### config.mk
export PLATFORM = asap7
export DESIGN_NAME = dataflow_rx
export DESIGN_NICKNAME = d
export VERILOG_FILES = /design/src/rtl/dataflow_rx.sv
export SDC_FILE = /design/constraint.sdc
export NUM_CORES = 1
export LEC_CHECK = 0
export ABC_AREA = 1
export BUFFER_PORTS_ARGS = -buffer_cell BUFx2_ASAP7_75t_R
export CORE_ASPECT_RATIO = 2
export CORE_MARGIN = 1
export CORE_UTILIZATION = 40
export CORNER = TC
export DETAILED_ROUTE_END_ITERATION = 10
export HOLD_SLACK_MARGIN = 3.0
export SETUP_SLACK_MARGIN = 10.0
export SLEW_MARGIN = 30
export SYNTH_ARGS = -nofsm -noshare
export SYNTH_HDL_FRONTEND = slang
export SYNTH_SLANG_ARGS = --single-unit
### constraint.sdc
# times in ps, capacitances in fF
create_clock -name clk -period 224 [get_ports clk]
set_input_delay 22.4 -clock clk [delete_from_list [all_inputs] [get_ports clk]]
set_output_delay 22.4 -clock clk [all_outputs]
set_load 2 [all_outputs]
### src/rtl/dataflow_rx.sv
`default_nettype none
// ============================================================================
//  Module   : dataflow_rx
//  Purpose  : Single-wire serial receiver, one line bit per clock.
//             Frame = start(0), n data bits LSB first, parity, stop(1).
//             Presents the recovered word with a one-cycle valid strobe
//             plus parity and framing status.
//  Revision : 1.0  initial release
// ============================================================================
module dataflow_rx #(
    parameter int   n                    = 8,
    parameter logic parity_type_even_odd = 1'b0   // 0 = even, 1 = odd
) (
    input  logic         clk,
    input  logic         rst_n,
    input  logic         Rx,
    output logic [n-1:0] Q,
    output logic         valid,
    output logic         parity_error,
    output logic         frame_error,
    output logic         busy
);

    // Bit counter must be at least one bit wide even for a 1-bit word.
    localparam int                  c_cnt_w    = (n > 1) ? $clog2(n) : 1;
    localparam logic [c_cnt_w-1:0]  c_cnt_last = c_cnt_w'(n - 1);
    localparam logic [c_cnt_w-1:0]  c_cnt_one  = c_cnt_w'(1);

    localparam logic [2:0] S_IDLE      = 3'd0;
    localparam logic [2:0] S_DATA      = 3'd1;
    localparam logic [2:0] S_PARITY    = 3'd2;
    localparam logic [2:0] S_STOP      = 3'd3;
    localparam logic [2:0] S_WAIT_HIGH = 3'd4;

    logic               r_sync1;
    logic               r_sync2;
    logic               w_rx_s;

    logic [2:0]         r_state;
    logic [c_cnt_w-1:0] r_cnt;
    logic [n-1:0]       r_shift;
    logic               r_par;
    logic [n-1:0]       r_q;
    logic               r_valid;
    logic               r_perr;
    logic               r_ferr;

    logic [2:0]         w_state_nxt;
    logic [c_cnt_w-1:0] w_cnt_nxt;
    logic [n-1:0]       w_shift_nxt;
    logic               w_par_nxt;
    logic [n-1:0]       w_q_nxt;
    logic               w_valid_nxt;
    logic               w_perr_nxt;
    logic               w_ferr_nxt;
    logic               w_par_exp;

    // Two-flop synchronizer; resets to the idle-high line level.
    always_ff @(posedge clk or negedge rst_n) begin
        if (!rst_n) begin
            r_sync1 <= 1'b1;
            r_sync2 <= 1'b1;
        end else begin
            r_sync1 <= Rx;
            r_sync2 <= r_sync1;
        end
    end

    assign w_rx_s = r_sync2;

    // Parity the transmitter would have sent for the assembled word.
    generate
        if (parity_type_even_odd) begin : g_odd_parity
            assign w_par_exp = ~^r_shift;
        end else begin : g_even_parity
            assign w_par_exp = ^r_shift;
        end
    endgenerate

    // State, datapath and output registers.
    always_ff @(posedge clk or negedge rst_n) begin
        if (!rst_n) begin
            r_state <= S_IDLE;
            r_cnt   <= '0;
            r_shift <= '0;
            r_par   <= 1'b0;
            r_q     <= '0;
            r_valid <= 1'b0;
            r_perr  <= 1'b0;
            r_ferr  <= 1'b0;
        end else begin
            r_state <= w_state_nxt;
            r_cnt   <= w_cnt_nxt;
            r_shift <= w_shift_nxt;
            r_par   <= w_par_nxt;
            r_q     <= w_q_nxt;
            r_valid <= w_valid_nxt;
            r_perr  <= w_perr_nxt;
            r_ferr  <= w_ferr_nxt;
        end
    end

    // Frame sequencing: next state and next datapath/output values.
    always_comb begin
        w_state_nxt = r_state;
        w_cnt_nxt   = r_cnt;
        w_shift_nxt = r_shift;
        w_par_nxt   = r_par;
        w_q_nxt     = r_q;
        w_perr_nxt  = r_perr;
        w_ferr_nxt  = r_ferr;
        w_valid_nxt = 1'b0;

        case (r_state)
            S_IDLE: begin
                if (!w_rx_s) begin
                    w_state_nxt = S_DATA;
                    w_cnt_nxt   = '0;
                    w_shift_nxt = '0;
                end
            end
            S_DATA: begin
                w_shift_nxt[r_cnt] = w_rx_s;
                if (r_cnt == c_cnt_last) begin
                    w_state_nxt = S_PARITY;
                end else begin
                    w_cnt_nxt = r_cnt + c_cnt_one;
                end
            end
            S_PARITY: begin
                w_par_nxt   = w_rx_s;
                w_state_nxt = S_STOP;
            end
            S_STOP: begin
                // Error frames are still delivered; the consumer decides.
                w_q_nxt     = r_shift;
                w_perr_nxt  = (r_par != w_par_exp);
                w_ferr_nxt  = ~w_rx_s;
                w_valid_nxt = 1'b1;
                // A low stop bit may be a break; wait for the line to recover
                // so the held-low level is not mistaken for a start bit.
                w_state_nxt = w_rx_s ? S_IDLE : S_WAIT_HIGH;
            end
            S_WAIT_HIGH: begin
                if (w_rx_s) begin
                    w_state_nxt = S_IDLE;
                end
            end
            default: begin
                w_state_nxt = S_IDLE;
            end
        endcase
    end

    assign Q            = r_q;
    assign valid        = r_valid;
    assign parity_error = r_perr;
    assign frame_error  = r_ferr;
    assign busy         = (r_state != S_IDLE);

endmodule
`default_nettype wire

==> results of run 1 <==
## stage by stage
| stage | util, % | total power [mW] | hold WS [ps] | TNS [ps] | cell area, um2 |
|---|---|---|---|---|---|
| after floorplan | - | 0.647 | -4.27 | -1.44 | 23.4 |
| final | 56.5 | 0.904 | 12.5 | -39.8 | 30.1 |
| after CTS | 54.3 | 0.859 | 10.1 | -37.2 | 28.9 |
| after detailed placement | 50.7 | 0.738 | 28.4 | 0 | 27.0 |
| after global placement | 50.7 | 0.732 | 28.0 | 0 | 27.0 |
| after global routing | 56.5 | 0.939 | 7.03 | -110 | 30.1 |
## state kept, by name (all words and copies together), names as in the netlist
signal	cells
frame_error	1
r_cnt	3
r_shift	8
r_sync1	1
valid	1
r_par	1
Q	8
r_sync2	1
parity_error	1
r_state	3
## worst max-delay path, stage by stage (launching register included)
cell,delay [ps]
DFFASRHQNx1,78
NAND2x2,26
BUFx6f,22
NOR2x2,12
INVx4,11
AO21x2,25
OAI21x1,15
NOR2x1,12
OA21x2,22
## cell usage in the layout, fill, tap and decap left out, types with 3 or more instances in the layout
cell	synthesis	routed
INVx1	31	30
DFFASRHQNx1	28	28
TIEHIx1	1	28
BUFx2	1	24
AO21x1	15	15
BUFx3	0	14
NAND2x1	13	11
NOR2x2	1	8
NOR2x1	15	8
OAI21x1	6	6
XOR2x2	5	5
OA21x2	4	4
AND2x2	4	4
BUFx6f	2	4
NAND2x2	1	3
AOI21x1	3	3
AND3x1	5	3
OR3x1	3	3
## per-layer routing
layer  wire length [um]  track usage (%)  up-vias
M7                    0                0        -
M6                    0                0        0
M5                   12             2.56        0
M4                   24             1.42        9
M3                  235             13.7       53
M2                  121             9.72      826
M1                    -                -      600
## worst max path at each step
stage / start / endpoint / slack (ps)
after floorplan: r_state[2] / r_state[1] / -1
after global placement: r_state[1] / r_state[1] / 7
after detailed placement: r_shift[2] / parity_error / 3
after CTS: r_state[2] / busy / -8
after global routing: r_state[1] / r_state[1] / -17
final: r_state[1] / r_state[1] / -10
## logic make-up (layout without fill, tap and decap cells)
logic type	count (synthesis)	in the layout	synth area share (%)
buffers and inverters	37	79	8.72
XOR/XNOR	7	7	5.09
flip-flops	28	28	48.1
AO/OA/AOI/OAI	36	36	17.2
other	1	28	0.198
AND/OR/NAND/NOR	48	48	20.7
## area by class of cell
type	instances	area share, %
clock buffer	4	1.31
inverter	34	5.33
multi-input combinational	91	33.8
sequential	28	35.3
tap	76	7.37
tie	28	4.07
timing repair buffer	41	12.9
## what timing repair did
item                                    4_1_cts  5_1_grt
setup buffers                                 8        1
hold endpoints to repair                     29        0
gates cloned                                  0        1
gates resized for setup                       6       20
endpoints found under the setup margin       18       24
hold buffers                                  8        0
pin swaps                                    14       14
## power by group through the flow
stage,clock (mW),sequential [mW],combinational [mW]
floorplan,0,0.261,0.386
detailed placement,0,0.261,0.477
global placement,0,0.260,0.472
finish,0.0725,0.258,0.574
CTS,0.0748,0.253,0.531
global route,0.0787,0.262,0.599
==> results.yml, run 1 <==
placed_design:
  gp_congestion: 0.506
  portBuffers: 14
  dp_hpwl_um: 295
  dp.cells: 280
  post-place-ws_ps: 2.68
setup_path:
  r2r_slack_ps: -10
  r2r_cells: 8
  arrival_ps: 277
  crit_required_ps: 267
  worstSetupEndpointType: "flip-flop"
  worstPathMaxFanout: 4
  cp-start-kind: "flip-flop"
  crit_type: "flip-flop to flip-flop"
  r2r_end: "r_state[1]"
  reg2reg_from: "r_state[1]"
hold_path:
  min_to: "r_sync1"
  hp-start: "Rx"
  holdPathStages: 4
  hp-class: "input port to flip-flop"
synth:
  synth_ff_type: "DFFASRHQNx1"
  syn-instance-count: 157
  yosys_warnings: 1
  synth_area_um2: 22.1
  netlist.top_cell.by_area: "DFFASRHQNx1"
  ys_top_cells_by_count: "INVx1 (31), DFFASRHQNx1 (28), AO21x1 (15), NOR2x1 (15), NAND2x1 (13)"
  synth_top_area_share_pct: 48.1
  ys_seq_area_share_pct: 48.1
  yosysUniqueCellTypes: 30
  avgSynthCellArea_um2: 0.141
  synth_most_common_cell: "INVx1"
  synth_seq_cells: 28
  synth_area_leaders: "DFFASRHQNx1 (48%), INVx1 (6.1%), AO21x1 (5.9%)"
  async_reset_ff_share_pct: 100
die:
  initial_core_util_pct: 41.5
  dieArea_um2: 90.7
  core_area_um2: 53.2
  placementRows: 38
  die_h_um: 12.5
  io_pins: 15
  die_w_um: 7.25
timing:
  fmax_mhz: 4270
  period_needed_ps: 234
  worst_pin_slew_ps: 114
  relSlewSlack_pct: 64.3
  fin_crit_sh_pct: 105
  hold_viol_final: 0
  drv_slew: 0
  rsz0062_at_grt: "true"
  layout_setup_ws_ps: -10.2
  finalSetupViolCount: 8
  fin_skew_ps: 5.37
clock_network:
  clk_path_buf_depth: 2
  h-tree-depth: 1
  cts_buffers: 3
  cts-root-buf: "BUFx2"
  cts_sinks: 28
  clk-insertion-delay-late_ps: 53
  clk_pin_slew_ps: 45
  cts_tree: "built"
power:
  p_leak_nw: 20.8
  p_seq_share_pct: 28.5
  swShare_pct: 42.3
  powerDensity_nw_per_um2: 30100
  peakVddDrop_v: 0.0101
  comb_power_share_pct: 63.5
  internal_power_uw: 521
  clock_power_share_pct: 8.0
  switchingPower_uw: 383
cells_and_area:
  drive_gt1_share_pct: 36.7
  fill_cells: 290
  n_antenna_cell: 0
  fin_nets: 230
  multiInputGateArea_um2: 10.1
  layout.area.seq_um2: 10.6
  syn_to_final_growth_pct: 36.3
  fin_cells: 302
detailed_routing:
  drt-total-wl_um: 393
  route.detailed.drc: 0
  first_pass_iters: 2
  vias: 1488
  dr.first_iter.drc_count: 13
  post_drt_wl_per_cell_um: 1.30
  vias_per_cell: 4.93
  drtAntennaViolNets: 0
status:
  violations: "negative setup slack"
  status: "finished, violations left"
flow_run:
  drv_cap: 0
global_route:
  grt_use_total_pct: 5.73
  grt_first_pass_wirelength_um: 640
  grt_pass1_vias: 1446
  grt_overflow: 0
  grt_max_degree: 27
Power figures use the tool's default switching activity.
==> run 2, diff against run 1 <==
--- a/config.mk
+++ b/config.mk
@@ -9,10 +9,11 @@
 export BUFFER_PORTS_ARGS = -buffer_cell BUFx2_ASAP7_75t_R
 export CORE_ASPECT_RATIO = 2
 export CORE_MARGIN = 1
-export CORE_UTILIZATION = 40
+export CORE_UTILIZATION = 51
 export CORNER = TC
 export DETAILED_ROUTE_END_ITERATION = 10
 export HOLD_SLACK_MARGIN = 3.0
+export PLACE_DENSITY = 0.74
 export SETUP_SLACK_MARGIN = 10.0
 export SLEW_MARGIN = 30
 export SYNTH_ARGS = -nofsm -noshare
==> run 2 against run 1 <==
  * The run still ends with negative setup slack unresolved
  * Final area shrank 5.5%
  * Clock skew grew 0.84 ps
  * Clock power shrank 26%
  * Critical path type unchanged
  * Setup slack gained 4.8 ps
  * Sequential power shrank 2%
  * Sequential cell count is the same
  * Hold slack gained 0.88 ps
  * Power shrank 8.4%
  * Register-to-register slack gained 5 ps
==> results.yml, run 2 (synthesized netlist as in run 1, its figures left out) <==
setup_path:
  cp-start-kind: "flip-flop"
  crit_type: "flip-flop to flip-flop"
  cpLargestDelayFamily: "flip-flops"
  worstSetupEndpointType: "flip-flop"
  path_cells: "NAND2x2 > BUFx6f > NOR2x2 > INVx4 > AO21x2 > OAI21x1 > NOR2x1 > OA21x2"
  cp_slowest_stage_delay_ps: 77
  path_buf_inv: 2
  arrival_ps: 268
  crit_required_ps: 263
  worstPathMaxFanout: 4
  r2r_slack_ps: -5
  r2r_end: "r_state[1]"
  r2r_cells: 8
  slowest_stage: "DFFASRHQNx1"
  reg2reg_from: "r_state[2]"
detailed_routing:
  vias_per_cell: 4.98
  drtAntennaViolNets: 0
  drt-total-wl_um: 362
  route.detailed.drc: 0
  first_pass_iters: 2
  vias: 1439
  dr.first_iter.drc_count: 20
  post_drt_wl_per_cell_um: 1.25
timing:
  drv_slew: 0
  relSlewSlack_pct: 81.3
  worst_pin_slew_ps: 60.0
  period_needed_ps: 229
  layout_setup_ws_ps: -5.36
  rsz0062_at_grt: "true"
  fin_skew_ps: 6.21
  fin_crit_sh_pct: 102
  finalSetupViolCount: 13
  hold_viol_final: 0
  fmax_mhz: 4360
global_route:
  grt_first_pass_wirelength_um: 615
  grt_max_degree: 20
  grt_overflow: 0
  grt_pass1_vias: 1411
  grt_use_total_pct: 6.41
placed_design:
  gp_congestion: 0.534
  dp_hpwl_um: 287
  dp.cells: 274
  portBuffers: 14
cells_and_area:
  mostFrequentLayoutCells: "INVx1 (31), DFFASRHQNx1 (28), TIEHIx1 (28)"
  final_common_cell: "INVx1"
  syn_to_final_growth_pct: 28.7
  fin_nets: 226
  drive_gt1_share_pct: 30.3
  n_antenna_cell: 0
  fill_cells: 230
  fin_cells: 289
clock_network:
  cts-root-buf: "BUFx2"
  clk-insertion-delay-late_ps: 51
  clk_path_buf_depth: 2
  cts_tree: "built"
  h-tree-depth: 1
  clk_pin_slew_ps: 44
  cts_buffers: 3
  cts_sinks: 28
die:
  io_pins: 15
  die_h_um: 11.3
  die_w_um: 6.65
  placementRows: 34
  dieArea_um2: 75.1
  core_area_um2: 42.1
  initial_core_util_pct: 52.4
power:
  powerDensity_nw_per_um2: 29200
  total_power_uw: 828
  peakVddDrop_v: 0.00997
  p_leak_nw: 18.4
status:
  status: "finished, violations left"
  violations: "negative setup slack"
flow_run:
  drv_cap: 0
hold_path:
  hp-class: "input port to async pin"
run 2: cell types whose count changed in the layout (fill, tap and decap cells not counted), moves of 2 or more:
| cell | previous run | this run |
|---|---|---|
| NAND2x2 | 3 | 1 |
| NOR2x1 | 8 | 15 |
| BUFx12f | 2 | 0 |
| NOR2x2 | 8 | 1 |
| NAND2x1 | 11 | 13 |
run 2: worst max-delay path by stage:
stage / startpoint / endpoint / slack, ps / cells after the start
2_1_floorplan: r_state[2] / r_state[1] / -1 / 7
3_3_place_gp: r_state[1] / r_state[1] / 10 / 7
3_5_place_dp: r_state[1] / r_state[1] / 7 / 7
4_1_cts: r_state[2] / busy / -4 / 4
5_1_grt: r_state[2] / busy / -10 / 4
6_report: r_state[2] / r_state[1] / -5 / 8
run 2: worst min-delay path, stage by stage:
cell and delay, ps:
BUFx2 13, BUFx2 15, BUFx2 18, BUFx2 32
run 2: layout make-up:
| class | instances | area [um2] | share of cell area [%] |
|---|---|---|---|
| Inverter | 34 | 1.57 | 5.54 |
| Tie cell | 28 | 1.22 | 4.31 |
| Clock buffer | 3 | 0.219 | 0.770 |
| Timing Repair Buffer | 37 | 3.18 | 11.2 |
| Sequential cell | 28 | 10.6 | 37.4 |
| Tap cell | 68 | 1.98 | 6.98 |
| Multi-Input combinational cell | 91 | 9.61 | 33.8 |
run 2: per-stage QoR:
step                      area, um2  setup slack, ps  hold slack, ps  util [%]  setup TNS (ps)
final                          28.4            -5.36            13.4      67.4           -37.4
after global routing           28.4            -10.1            11.7      67.4            -110
after CTS                      28.3            -4.15            13.4      67.1           -9.60
after detailed placement       27.0             6.51            26.4      64.0               0
after global placement         27.0             9.66            26.4      64.0               0
after floorplan                23.4            -1.44           -4.27         -           -1.44
run 2: what timing repair did:
| action | 4_1_cts | 5_1_grt |
|---|---|---|
| pin swaps | 9 | 5 |
| resized for setup | 3 | 2 |
| hold endpoints to repair | 10 | 0 |
| setup endpoints to repair | 12 | 24 |
| setup buffers | 7 | 0 |
| hold buffers | 6 | 0 |
run 2: power by group:
| group | switching, mW | leakage (nW) | internal (mW) |
|---|---|---|---|
| clock network | 0.0395 | 0.205 | 0.0141 |
| logic | 0.266 | 13.7 | 0.255 |
| registers | 0.0474 | 4.45 | 0.206 |
run 2: metal layers:
| metal | GRT usage, % | routed length, um | vias to the layer above |
|---|---|---|---|
| M5 | 1.77 | 6 | 0 |
| M3 | 15.0 | 210 | 48 |
| M1 | - | - | 591 |
| M7 | 0 | 0 | - |
| M4 | 1.45 | 16 | 8 |
| M2 | 12.5 | 127 | 792 |
| M6 | 0 | 0 | 0 |
